[config.mk]
export PLATFORM = asap7
export DESIGN_NAME = fifo_rd_ctrl
export DESIGN_NICKNAME = d
export VERILOG_FILES = /design/src/rtl/fifo_pkg.sv /design/src/rtl/ptr_sync.sv /design/src/rtl/fifo_rd_ctrl.sv
export SDC_FILE = /design/constraint.sdc
export NUM_CORES = 1
export LEC_CHECK = 0
export BUFFER_PORTS_ARGS = -buffer_cell BUFx2_ASAP7_75t_R
export CAP_MARGIN = 30
export CORE_UTILIZATION = 49
export CORNER = WC
export DETAILED_ROUTE_END_ITERATION = 6
export HOLD_SLACK_MARGIN = 2.0
export PLACE_DENSITY_LB_ADDON = 0.1
export SYNTH_ARGS = -nofsm -noshare
export SYNTH_HDL_FRONTEND = slang
export SYNTH_SLANG_ARGS = --single-unit
[constraint.sdc]
# times in ps, capacitances in fF
create_clock -name clkout -period 590 [get_ports clkout]
set_input_delay 88.5 -clock clkout [delete_from_list [all_inputs] [get_ports clkout]]
set_output_delay 88.5 -clock clkout [all_outputs]
set_load 2 [all_outputs]
[src/rtl/fifo_pkg.sv]
// Shared pointer helpers for both sides of the asynchronous FIFO.
// Pointers are handled zero-extended to PTR_W_MAX bits so one function serves every depth.
package fifo_pkg;

   // One spare bit above the widest legal pointer (ADDR_W=10 -> 11 bits).
   localparam int PTR_W_MAX = 12;

   typedef logic [PTR_W_MAX-1:0] ptr_t;

   function automatic ptr_t bin2gray(input ptr_t x);
      return x ^ (x >> 1);
   endfunction

   function automatic ptr_t gray2bin(input ptr_t g);
      ptr_t b;
      b[PTR_W_MAX-1] = g[PTR_W_MAX-1];
      for (int i = PTR_W_MAX - 2; i >= 0; i--) begin
         b[i] = b[i+1] ^ g[i];
      end
      return b;
   endfunction

endpackage

[src/rtl/ptr_sync.sv]
// Multi-flop synchroniser for a Gray-coded pointer crossing into the local clock domain.
module ptr_sync #(
   parameter int WIDTH  = 4,
   parameter int STAGES = 2
) (
   input  logic             clk_i,
   input  logic             rst_i,
   input  logic [WIDTH-1:0] d_i,
   output logic [WIDTH-1:0] q_o
);

   logic [WIDTH-1:0] sync_q [STAGES];

   // Stage 0 samples the foreign flop directly; nothing may sit in front of it.
   always_ff @(posedge clk_i or posedge rst_i) begin
      if (rst_i) begin
         for (int i = 0; i < STAGES; i++) begin
            sync_q[i] <= '0;
         end
      end else begin
         sync_q[0] <= d_i;
         for (int i = 1; i < STAGES; i++) begin
            sync_q[i] <= sync_q[i-1];
         end
      end
   end

   assign q_o = sync_q[STAGES-1];

endmodule

[src/rtl/fifo_rd_ctrl.sv]
// Read-side controller of the asynchronous FIFO: head pointer, empty/level/almost-empty
// decode against the synchronised write pointer, and the Gray head returned to the writer.
module fifo_rd_ctrl
   import fifo_pkg::*;
#(
   parameter int ADDR_W      = 3,
   parameter int SYNC_STAGES = 2,
   parameter int AEMPTY_TH   = 1
) (
   input  logic              clkout,
   input  logic              rstout,
   input  logic [ADDR_W:0]   wr_gray_i,
   input  logic              oready,
   output logic              ovalid,
   output logic              rd_en,
   output logic [ADDR_W-1:0] rd_addr,
   output logic [ADDR_W:0]   rd_gray_o,
   output logic [ADDR_W:0]   rd_count,
   output logic              aempty
);

   localparam int PTR_W = ADDR_W + 1;
   localparam logic [PTR_W-1:0] AEMPTY_LVL = PTR_W'(AEMPTY_TH);

   logic [PTR_W-1:0] head_bin_q, head_bin_d;
   logic [PTR_W-1:0] head_gray_q, head_gray_d;
   logic [PTR_W-1:0] wq, wq_bin, head_inc;
   ptr_t             wq_bin_ext, inc_gray_ext;
   logic             unused_hi;

   ptr_sync #(
      .WIDTH  (PTR_W),
      .STAGES (SYNC_STAGES)
   ) u_wr_sync (
      .clk_i (clkout),
      .rst_i (rstout),
      .d_i   (wr_gray_i),
      .q_o   (wq)
   );

   assign wq_bin_ext   = gray2bin(ptr_t'(wq));
   assign wq_bin       = wq_bin_ext[PTR_W-1:0];
   assign head_inc     = head_bin_q + PTR_W'(1);
   assign inc_gray_ext = bin2gray(ptr_t'(head_inc));
   assign unused_hi    = ^{wq_bin_ext[PTR_W_MAX-1:PTR_W], inc_gray_ext[PTR_W_MAX-1:PTR_W]};

   // Handshake: ovalid is decoded from registers only and never looks at oready; a pop
   // happens on the clkout edge where ovalid && oready, and oready with ovalid low is ignored.
   assign ovalid = (wq != head_gray_q);
   assign rd_en  = ovalid & oready;

   always_comb begin
      head_bin_d  = head_bin_q;
      head_gray_d = head_gray_q;
      if (rd_en) begin
         head_bin_d  = head_inc;
         head_gray_d = inc_gray_ext[PTR_W-1:0];
      end
   end

   always_ff @(posedge clkout or posedge rstout) begin
      if (rstout) begin
         head_bin_q  <= '0;
         head_gray_q <= '0;
      end else begin
         head_bin_q  <= head_bin_d;
         head_gray_q <= head_gray_d;
      end
   end

   // Level can only under-report: wq trails the real write pointer by the sync latency.
   assign rd_count  = wq_bin - head_bin_q;
   assign aempty    = (rd_count <= AEMPTY_LVL);
   assign rd_addr   = head_bin_q[ADDR_W-1:0];
   assign rd_gray_o = head_gray_q;

endmodule
==> results of run 1 <==
-- where the power goes --
group          switching (µW)  total (µW)  internal (µW)  leakage, µW
registers                5.87        36.5           30.6       0.0380
logic                    43.0        97.9           54.9        0.107
clock network            8.16        12.9           4.77      0.00424
total                    57.0         147           90.3        0.149
-- cell usage after synthesis, drive strengths merged --
master / n / area share
AND2: 3 / 0.020
AND3: 1 / 0.0067
AO21: 5 / 0.033
AOI211: 1 / 0.013
BUF: 3 / 0.023
DFFASRHQN: 15 / 0.43
FA: 1 / 0.016
INV: 16 / 0.053
NAND2: 3 / 0.024
NOR2: 1 / 0.0067
NOR3: 1 / 0.012
OA21: 6 / 0.047
OA211: 3 / 0.027
OA31: 1 / 0.017
OAI21: 1 / 0.0089
OR2: 1 / 0.0067
OR3: 3 / 0.021
OR4: 2 / 0.016
TIEHI: 1 / 0.0033
XNOR2: 12 / 0.15
XOR2: 5 / 0.061
-- worst max path at each step --
| stage | end | slack (ps) | cells after the start |
|---|---|---|---|
| final | aempty | -94 | 10 |
| after floorplan | aempty | -26 | 9 |
| after CTS | aempty | -101 | 10 |
| after global placement | aempty | -11 | 10 |
| after detailed placement | aempty | -17 | 10 |
| after global routing | aempty | -114 | 10 |
-- state kept, by name, indices dropped and copies added (netlist names) --
register	flops
u_wr_sync.sync_q	4
u_wr_sync.q_o	4
head_bin_q	3
rd_gray_o	4
-- per-layer routing --
layer,part of all wire,GRT usage,routed length (µm)
M7,0,0,0
M3,0.51,0.115,107
M4,0.090,0.0256,19
M5,0.057,0.0338,12
M2,0.34,0.100,71
M6,0,0,0
-- stage by stage --
step	utilization	total power (µW)	instance area [µm²]	TNS, ps	setup slack (ps)
CTS	0.678	143	16.9	-133	-101
floorplan	-	109	13.7	-26.0	-26.0
detailed placement	0.665	130	16.6	-17.5	-17.5
finish	0.689	147	17.2	-143	-93.8
global placement	0.665	129	16.6	-11.2	-11.2
global route	0.689	154	17.2	-179	-114
-- final cells by class --
type                    instances  area share
clock buffers                   3      0.0127
clock inverters                 1     0.00509
inverters                      16      0.0407
multi-input cells              50       0.371
flip-flops and latches         15       0.331
well taps                      36      0.0611
tie cells                      15      0.0382
repair buffers                 32       0.141
-- timing repair --
action,CTS,global route
pin swaps,0,0
endpoints found under the setup margin,2,4
setup buffers,0,3
resized for setup,1,2
-- kinds of logic after synthesis --
group	after synthesis
XOR/XNOR	17
adder cells (fa/ha/maj)	1
other	1
AND/OR/NAND/NOR	15
buffers and inverters	19
AO/OA/AOI/OAI	17
flip-flops	15
==> results.sh, run 1 <==
export IMPL_result_of_the_run="finished, violations left"
export IMPL_failed_checks="setup timing"
export IMPL_routabilityCongestion=0.498
export IMPL_syn_area_um2=13.1
export IMPL_timing_critical_path_arrival_ps=595
export IMPL_max_freq_mhz=1460
export IMPL_crit_path_top_delay_cell="DFFASRHQNx1_ASAP7_75t_R"
export IMPL_hold_violations_final=0
export IMPL_crit_family="XOR/XNOR gates"
export IMPL_setup_worst_path_end_class="output pin"
export IMPL_wl_per_cell_um=1.26
export IMPL_finalHoldWorstSlack_ps=14.6
export IMPL_clock_period_minus_final_worst_setup_slack_ps=684
export IMPL_cts_sink_count=15
export IMPL_floorplan_core_area_um2=24.9
export IMPL_cts_hold_fix_buffers=0
export IMPL_seq_area_frac_synth=0.434
export IMPL_synthCells=85
export IMPL_critical_path_s_largest_stage_delay_ps=99
export IMPL_peak_supply_drop_v=0.00619
export IMPL_chipHeight_um=7.17
export IMPL_critical_r2r_launch="u_wr_sync.q_o[3]"
export IMPL_synth_comb_area_leader="XOR/XNOR gates"
export IMPL_timing_critical_path_from="u_wr_sync.q_o[3]"
export IMPL_path_class="flop to output pin"
export IMPL_stdcell_count=168
export IMPL_drt_wl_total_um=211
export IMPL_layout_area_seq_um2=5.69
export IMPL_whs_path_depth=1
export IMPL_layout_common_cells="BUFx2_ASAP7_75t_R, INVx1_ASAP7_75t_R, DFFASRHQNx1_ASAP7_75t_R, TIEHIx1_ASAP7_75t_R, XNOR2x2_ASAP7_75t_R"
export IMPL_max_slew_worst_pin_slew_ps=196
export IMPL_cell_area_power_density_nw_per_um2=8580
export IMPL_fraction_of_final_layout_cells_sized_beyond_drive_strength_1=0.500
export IMPL_port_buffers=20
export IMPL_num_io_pins=21
export IMPL_num_vias=846
export IMPL_rows=18
export IMPL_finalSetupViolations=2
export IMPL_drc_violations_left=0
export IMPL_design_die_area_um2=51.4
export IMPL_grt_first_pass_wirelength_um=349
export IMPL_worstPathRequired_ps=501
export IMPL_timing_final_max_slew_violations=0
export IMPL_num_nets_final=141
export IMPL_dr_pass1_iters=3
export IMPL_antenna_violating_nets_post_route=0
export IMPL_max_cap_violations=0
export IMPL_grt_max_degree=16
export IMPL_master_cell_of_the_clock_root_buffer="BUFx2_ASAP7_75t_R"
export IMPL_crit_path_cell_trace="XNOR2x2, XNOR2x2, XNOR2x2, NAND2x1, FAx1, XNOR2x2, XNOR2x2, OR3x1, AOI211x1, BUFx3"
export IMPL_synth_fa_ha_area_frac=0.0156
export IMPL_htree_levels=1
export IMPL_viasPerCell=5.04
export IMPL_multiInputGateArea_um2=6.37
export IMPL_setup_worst_path_start_class="flop"
export IMPL_final_period_utilization=1.16
export IMPL_clk_insertion_delay_late_ps=66
export IMPL_clk_path_buf_depth=2
export IMPL_synth_compound_gate_area_share=0.146
export IMPL_chipWidth_um=7.17
export IMPL_num_antenna_cells=0
export IMPL_clock_tree_from_tritoncts="built"
export IMPL_worstHoldPathType="input port to flop"
export IMPL_rsz_0062_raised_after_global_routing="true"
export IMPL_globalRoute_totalOverflow=0
export IMPL_synthesis_yosys_warnings=1
export IMPL_worst_r2r_path_depth=6
export IMPL_minimum_setup_slack_among_reg_to_reg_paths_ps=139
export IMPL_whs_endpoint="u_wr_sync.sync_q[6]"
export IMPL_cts_reportedPaths_clkPinSlew_ps=46
export IMPL_first_global_vias=845
export IMPL_p_leak_uw=0.149
export IMPL_global_route_usage_total=0.0559
export IMPL_critical_path_top_cell_by_count="XNOR2x2_ASAP7_75t_R"
export IMPL_final_setup_worst_slack_ps=-93.8
export IMPL_crit_path_max_fanout=2
export IMPL_syn_to_final_growth_pct=31.1
export IMPL_final_common_cell="BUFx2_ASAP7_75t_R"
export IMPL_synth_simple_gate_area_share=0.113
export IMPL_count_of_fill_cells_added_during_filler_insertion=135
export IMPL_hold_path_startpoint="wr_gray_i[2]"
export IMPL_drtIter0Drc=11
export IMPL_syn_mean_instance_area_um2=0.154
export IMPL_detailed_placement_wirelength_estimate_um=174
export IMPL_rr_endpoint="head_bin_q[2]"
export IMPL_slew_limit_headroom=0.388
export IMPL_synth_seq_cells=15
export IMPL_cts_inserted_buffers=3
export IMPL_final_setup_skew_ps=6.68
export IMPL_synth_xor_area_share=0.211
export IMPL_synth_lib_cells_used_distinct=26
export IMPL_initial_standard_cell_utilization_of_the_core=0.526
export IMPL_placed_cells_incl_taps=161
export IMPL_cp_num_buf_inv=1
(Power assumes the default switching activity.)
==> run 2, diff against run 1 <==
- CORE_ASPECT_RATIO: default -> 1.25
- CTS_CLUSTER_DIAMETER: default -> 50
- CTS_CLUSTER_SIZE: default -> 20
==> results.sh, run 2 (same netlist as run 1, synthesis figures left out) <==
export IMPL_timing_setup_tns_ps=-162
export IMPL_total_power_uw=150
export IMPL_slew_limit_headroom=0.399
export IMPL_hold_violations_final=0
export IMPL_critical_path_top_cell_by_count="XNOR2x2_ASAP7_75t_R"
export IMPL_sequentialPowerShare=0.245
export IMPL_p_leak_uw=0.150
export IMPL_final_common_cell="BUFx2_ASAP7_75t_R"
export IMPL_clk_path_buf_depth=2
export IMPL_wl_per_cell_um=1.17
export IMPL_internal_power_uw=93.0
export IMPL_grt_first_pass_wirelength_um=363
export IMPL_drt_wl_total_um=205
export IMPL_rr_endpoint="head_bin_q[2]"
export IMPL_timing_critical_path_from="u_wr_sync.q_o[2]"
export IMPL_drc_violations_left=0
export IMPL_num_nets_final=142
export IMPL_crit_path_max_fanout=2
export IMPL_crit_path_top_delay_cell="DFFASRHQNx1_ASAP7_75t_R"
export IMPL_num_vias=865
export IMPL_peak_supply_drop_v=0.00345
export IMPL_setup_worst_path_start_class="flop"
export IMPL_comb_power_frac=0.671
export IMPL_chipWidth_um=6.63
export IMPL_layout_common_cells="BUFx2_ASAP7_75t_R, INVx1_ASAP7_75t_R, DFFASRHQNx1_ASAP7_75t_R, TIEHIx1_ASAP7_75t_R, XNOR2x2_ASAP7_75t_R"
export IMPL_cts_inserted_buffers=3
export IMPL_worst_r2r_path_depth=6
export IMPL_crit_path_cell_trace="XNOR2x2, XNOR2x2, XNOR2x2, NAND2x1, FAx1, XNOR2x2, XNOR2x2, OR3x1, AOI211x1, BUFx3"
export IMPL_power_clock_fraction=0.084
export IMPL_max_cap_violations=0
export IMPL_final_setup_worst_slack_ps=-92.4
export IMPL_initial_standard_cell_utilization_of_the_core=0.504
export IMPL_rsz_0062_raised_after_global_routing="true"
export IMPL_detailed_placement_wirelength_estimate_um=170
export IMPL_fraction_of_final_layout_cells_sized_beyond_drive_strength_1=0.504
export IMPL_clock_period_minus_final_worst_setup_slack_ps=682
export IMPL_floorplan_core_area_um2=26.0
export IMPL_max_slew_worst_pin_slew_ps=192
export IMPL_setup_worst_path_end_class="output pin"
export IMPL_syn_to_final_growth_pct=33.0
export IMPL_drtIter0Drc=22
export IMPL_final_setup_skew_ps=4.76
export IMPL_critical_r2r_launch="u_wr_sync.q_o[3]"
export IMPL_port_buffers=20
export IMPL_result_of_the_run="finished, violations left"
export IMPL_cts_sink_count=15
export IMPL_critical_path_s_largest_stage_delay_ps=101
export IMPL_design_die_area_um2=51.5
export IMPL_first_global_vias=891
export IMPL_failed_checks="setup timing"
export IMPL_antenna_violating_nets_post_route=0
export IMPL_max_freq_mhz=1470
export IMPL_routabilityCongestion=0.488
export IMPL_rows=21
export IMPL_timing_critical_path_arrival_ps=594
export IMPL_cts_reportedPaths_clkPinSlew_ps=40
export IMPL_dr_pass1_iters=2
export IMPL_finalSetupViolations=2
export IMPL_cp_endpoint="aempty"
export IMPL_worstPathRequired_ps=501
export IMPL_clk_insertion_delay_late_ps=63
export IMPL_grt_max_degree=16
export IMPL_count_of_fill_cells_added_during_filler_insertion=151
export IMPL_cell_area_power_density_nw_per_um2=8580
export IMPL_viasPerCell=4.94
export IMPL_htree_levels=1
export IMPL_minimum_setup_slack_among_reg_to_reg_paths_ps=138
export IMPL_switching_share=0.377
export IMPL_worstHoldPathType="input port to flop"
export IMPL_netSwitchingPower_uw=56.5
export IMPL_timing_final_max_slew_violations=0
export IMPL_chipHeight_um=7.78
export IMPL_clock_tree_from_tritoncts="built"
export IMPL_master_cell_of_the_clock_root_buffer="BUFx2_ASAP7_75t_R"
export IMPL_globalRoute_totalOverflow=0
export IMPL_num_antenna_cells=0
export IMPL_path_class="flop to output pin"
export IMPL_final_period_utilization=1.16
export IMPL_num_io_pins=21
export IMPL_global_route_usage_total=0.0558
-- run 2: power groups by stage --
stage          Clock [µW]  Sequential [µW]  Combinational, µW
2_1_floorplan           0             35.6               73.3
3_3_place_gp            0             38.4               89.9
3_5_place_dp            0             38.8               90.8
4_1_cts              12.8             38.1               96.0
5_1_grt              13.5             37.2                106
6_report             12.5             36.6                100
-- run 2: area by class of cell --
| type | instances | area (µm²) | area share |
|---|---|---|---|
| Tap cell | 42 | 1.22 | 0.0702 |
| Sequential cell | 15 | 5.69 | 0.326 |
| Clock buffer | 4 | 0.292 | 0.0167 |
| Inverter | 16 | 0.700 | 0.0401 |
| Tie cell | 15 | 0.656 | 0.0376 |
| Timing Repair Buffer | 33 | 2.51 | 0.144 |
| Multi-Input combinational cell | 50 | 6.37 | 0.365 |
-- run 2: stage by stage --
step                cell area, µm²  setup slack, ps  instances  hold slack (ps)  utilization
floorplan                     13.7            -26.0         99             67.2            -
global placement              16.8            -18.6        167             67.5        0.644
detailed placement            16.8            -23.2        167             68.7        0.644
CTS                           17.2            -99.8        172             18.2        0.661
global route                  17.4             -120        175             15.5        0.670
finish                        17.4            -92.4        175             19.8        0.670
-- run 2: timing repair --
action	in CTS	in global routing
cloned	0	0
setup buffers	1	3
hold buffers	0	0
setup endpoints to repair	2	4
gates resized for setup	3	1
-- run 2: how the worst min path moves through the flow --
stage                         from             endpoint  cells after the start
2_1_floorplan  u_wr_sync.sync_q[4]     u_wr_sync.q_o[0]                      1
3_3_place_gp   u_wr_sync.sync_q[5]     u_wr_sync.q_o[1]                      1
3_5_place_dp   u_wr_sync.sync_q[7]     u_wr_sync.q_o[3]                      1
4_1_cts               wr_gray_i[2]  u_wr_sync.sync_q[6]                      1
5_1_grt               wr_gray_i[0]  u_wr_sync.sync_q[4]                      1
6_report              wr_gray_i[2]  u_wr_sync.sync_q[6]                      1
-- run 2: routing by layer --
layer / routed length, µm / part of all wire / track usage / vias up
M1: - / - / - / 340
M2: 60 / 0.29 / 0.0902 / 472
M5: 10 / 0.049 / 0.0277 / 0
M4: 17 / 0.083 / 0.0226 / 15
M6: 0 / 0 / 0 / 0
M7: 0 / 0 / 0 / -
M3: 116 / 0.57 / 0.131 / 38
-- run 2: worst max-delay path, delay by kind of cell (launching register included) --
| family | cells | cell delay [ps] |
|---|---|---|
| compound gates | 1 | 22 |
| xor+xnor | 5 | 272 |
| fa+ha+maj | 1 | 32 |
| buf+inv | 1 | 32 |
| flops | 1 | 101 |
| simple gates | 2 | 71 |
==> run 3, diff against run 2 <==
- CORE_UTILIZATION: 49 -> 50
- CTS_BUF_LIST: default -> BUFx4_ASAP7_75t_R
==> results.sh, run 3 (same netlist as run 1, synthesis figures left out) <==
export IMPL_worstPathRequired_ps=501
export IMPL_clk_path_buf_depth=2
export IMPL_cts_hold_fix_buffers=0
export IMPL_cp_endpoint="aempty"
export IMPL_timing_final_max_slew_violations=0
export IMPL_final_design_area_no_fill_um2=17.2
export IMPL_cp_num_buf_inv=1
export IMPL_grt_first_pass_wirelength_um=349
export IMPL_cts_sink_count=15
export IMPL_port_buffers=20
export IMPL_rsz_0062_raised_after_global_routing="true"
export IMPL_setup_worst_path_start_class="flop"
export IMPL_m2_length_um=59
export IMPL_num_io_pins=21
export IMPL_num_antenna_cells=0
export IMPL_crit_cells=10
export IMPL_globalRoute_totalOverflow=0
export IMPL_syn_to_final_growth_pct=31.1
export IMPL_htree_levels=1
export IMPL_count_of_fill_cells_added_during_filler_insertion=142
export IMPL_final_common_cell="BUFx2_ASAP7_75t_R"
export IMPL_failed_checks="setup timing"
export IMPL_drtIter0Drc=4
export IMPL_final_setup_worst_slack_ps=-94.4
export IMPL_timing_critical_path_arrival_ps=596
export IMPL_critical_path_s_largest_stage_delay_ps=94
export IMPL_grt_max_degree=16
export IMPL_worst_r2r_path_depth=6
export IMPL_chipHeight_um=7.72
export IMPL_result_of_the_run="finished, violations left"
export IMPL_clk_insertion_delay_late_ps=70
export IMPL_initial_standard_cell_utilization_of_the_core=0.535
export IMPL_minimum_setup_slack_among_reg_to_reg_paths_ps=146
export IMPL_placedInstanceArea_um2=16.7
export IMPL_cell_area_power_density_nw_per_um2=8450
export IMPL_max_slew_worst_pin_slew_ps=186
export IMPL_rr_endpoint="head_bin_q[2]"
export IMPL_final_setup_skew_ps=2.73
export IMPL_critical_path_top_cell_by_count="XNOR2x2_ASAP7_75t_R"
export IMPL_hold_violations_final=0
export IMPL_finalHoldWorstSlack_ps=17.0
export IMPL_dr_pass1_iters=2
export IMPL_cts_reportedPaths_clkPinSlew_ps=27
export IMPL_first_global_vias=865
export IMPL_crit_path_top_delay_cell="DFFASRHQNx1_ASAP7_75t_R"
export IMPL_layout_common_cells="BUFx2_ASAP7_75t_R, INVx1_ASAP7_75t_R, DFFASRHQNx1_ASAP7_75t_R, TIEHIx1_ASAP7_75t_R, XNOR2x2_ASAP7_75t_R"
export IMPL_drt_wl_total_um=204
export IMPL_p_leak_uw=0.147
export IMPL_crit_path_max_fanout=2
export IMPL_drc_violations_left=0
export IMPL_clock_period_minus_final_worst_setup_slack_ps=684
export IMPL_routabilityCongestion=0.490
export IMPL_final_period_utilization=1.16
export IMPL_global_route_usage_total=0.0541
export IMPL_timing_setup_tns_ps=-121
export IMPL_antenna_violating_nets_post_route=0
export IMPL_cts_inserted_buffers=3
export IMPL_floorplan_core_area_um2=24.5
export IMPL_peak_supply_drop_v=0.00346
export IMPL_detail_route_m4_wl_um=16
export IMPL_finalSetupViolations=2
export IMPL_chipWidth_um=6.58
export IMPL_path_class="flop to output pin"
export IMPL_fraction_of_final_layout_cells_sized_beyond_drive_strength_1=0.492
export IMPL_worstHoldPathType="input port to flop"
export IMPL_whs_path_depth=1
export IMPL_viasPerCell=4.89
export IMPL_master_cell_of_the_clock_root_buffer="BUFx4_ASAP7_75t_R"
export IMPL_max_cap_violations=0
export IMPL_slew_limit_headroom=0.419
export IMPL_rows=20
export IMPL_critical_r2r_launch="u_wr_sync.q_o[3]"
export IMPL_total_power_uw=145
export IMPL_timing_critical_path_from="u_wr_sync.q_o[3]"
export IMPL_max_freq_mhz=1460
export IMPL_num_vias=832
export IMPL_setup_worst_path_end_class="output pin"
export IMPL_detailed_placement_wirelength_estimate_um=171
export IMPL_clock_tree_from_tritoncts="built"
export IMPL_crit_path_cell_trace="XNOR2x2, XNOR2x2, XNOR2x2, NAND2x1, FAx1, XNOR2x2, XNOR2x2, OR3x1, AOI211x1, BUFx3"
export IMPL_num_nets_final=139
export IMPL_m3_wirelength_um=116
export IMPL_crit_family="XOR/XNOR gates"
export IMPL_design_die_area_um2=50.8
export IMPL_wl_per_cell_um=1.20
run 3: cell count changes in the layout (fill, tap and decap cells not counted):
cell                change
BUFx3_ASAP7_75t_R       -1
BUFx4_ASAP7_75t_R       +4
BUFx2_ASAP7_75t_R       -5
BUFx6f_ASAP7_75t_R      -1
run 3: layout make-up:
cell class              instances  area (µm²)  share of cell area
multi-input cells              50        6.37               0.371
flip-flops and latches         15        5.69               0.331
repair buffers                 30        2.20               0.128
well taps                      40        1.17              0.0679
inverters                      16       0.700              0.0407
tie cells                      15       0.656              0.0382
clock buffers                   4       0.408              0.0237
run 3: how the worst min path moves through the flow:
stage	from	endpoint	slack [ps]
5_1_grt	wr_gray_i[2]	u_wr_sync.sync_q[6]	14
4_1_cts	wr_gray_i[2]	u_wr_sync.sync_q[6]	16
3_3_place_gp	u_wr_sync.sync_q[4]	u_wr_sync.q_o[0]	68
6_report	wr_gray_i[2]	u_wr_sync.sync_q[6]	17
2_1_floorplan	u_wr_sync.sync_q[4]	u_wr_sync.q_o[0]	67
3_5_place_dp	u_wr_sync.sync_q[4]	u_wr_sync.q_o[0]	69
run 3: per-stage QoR:
stage / utilization / std cells / worst slack, ps
floorplan: - / 99 / -26.0
global placement: 0.682 / 165 / -12.9
detailed placement: 0.682 / 165 / -21.7
CTS: 0.699 / 169 / -100
global route: 0.702 / 170 / -112
finish: 0.702 / 170 / -94.4
run 3: what timing repair did:
item,CTS,global route
setup endpoints to repair,2,4
gates cloned,0,0
gates resized for setup,1,0
endpoints found under the hold margin,0,0
setup buffers,0,1
run 3: worst register-to-register path, delay by kind of cell (launching register included):
kind                      cells  stage delay, ps
xor gates and xnor gates      2              87
buffers and inverters         1              44
DFF                           1             100
and+or+nand+nor               3             182
run 3: power by group:
| part | switching, µW | internal [µW] | leakage (µW) |
|---|---|---|---|
| registers | 5.65 | 30.8 | 0.0380 |
| clock network | 6.92 | 9.49 | 0.00660 |
| logic | 41.8 | 50.4 | 0.103 |
| total | 54.4 | 90.7 | 0.147 |
run 3: per-layer routing:
layer,vias to the layer above,share of wire,GRT usage
M7,-,0,0
M6,0,0,0
M5,0,0.059,0.0228
M4,14,0.078,0.0244
M3,34,0.57,0.126
M2,451,0.29,0.0882
M1,333,-,-
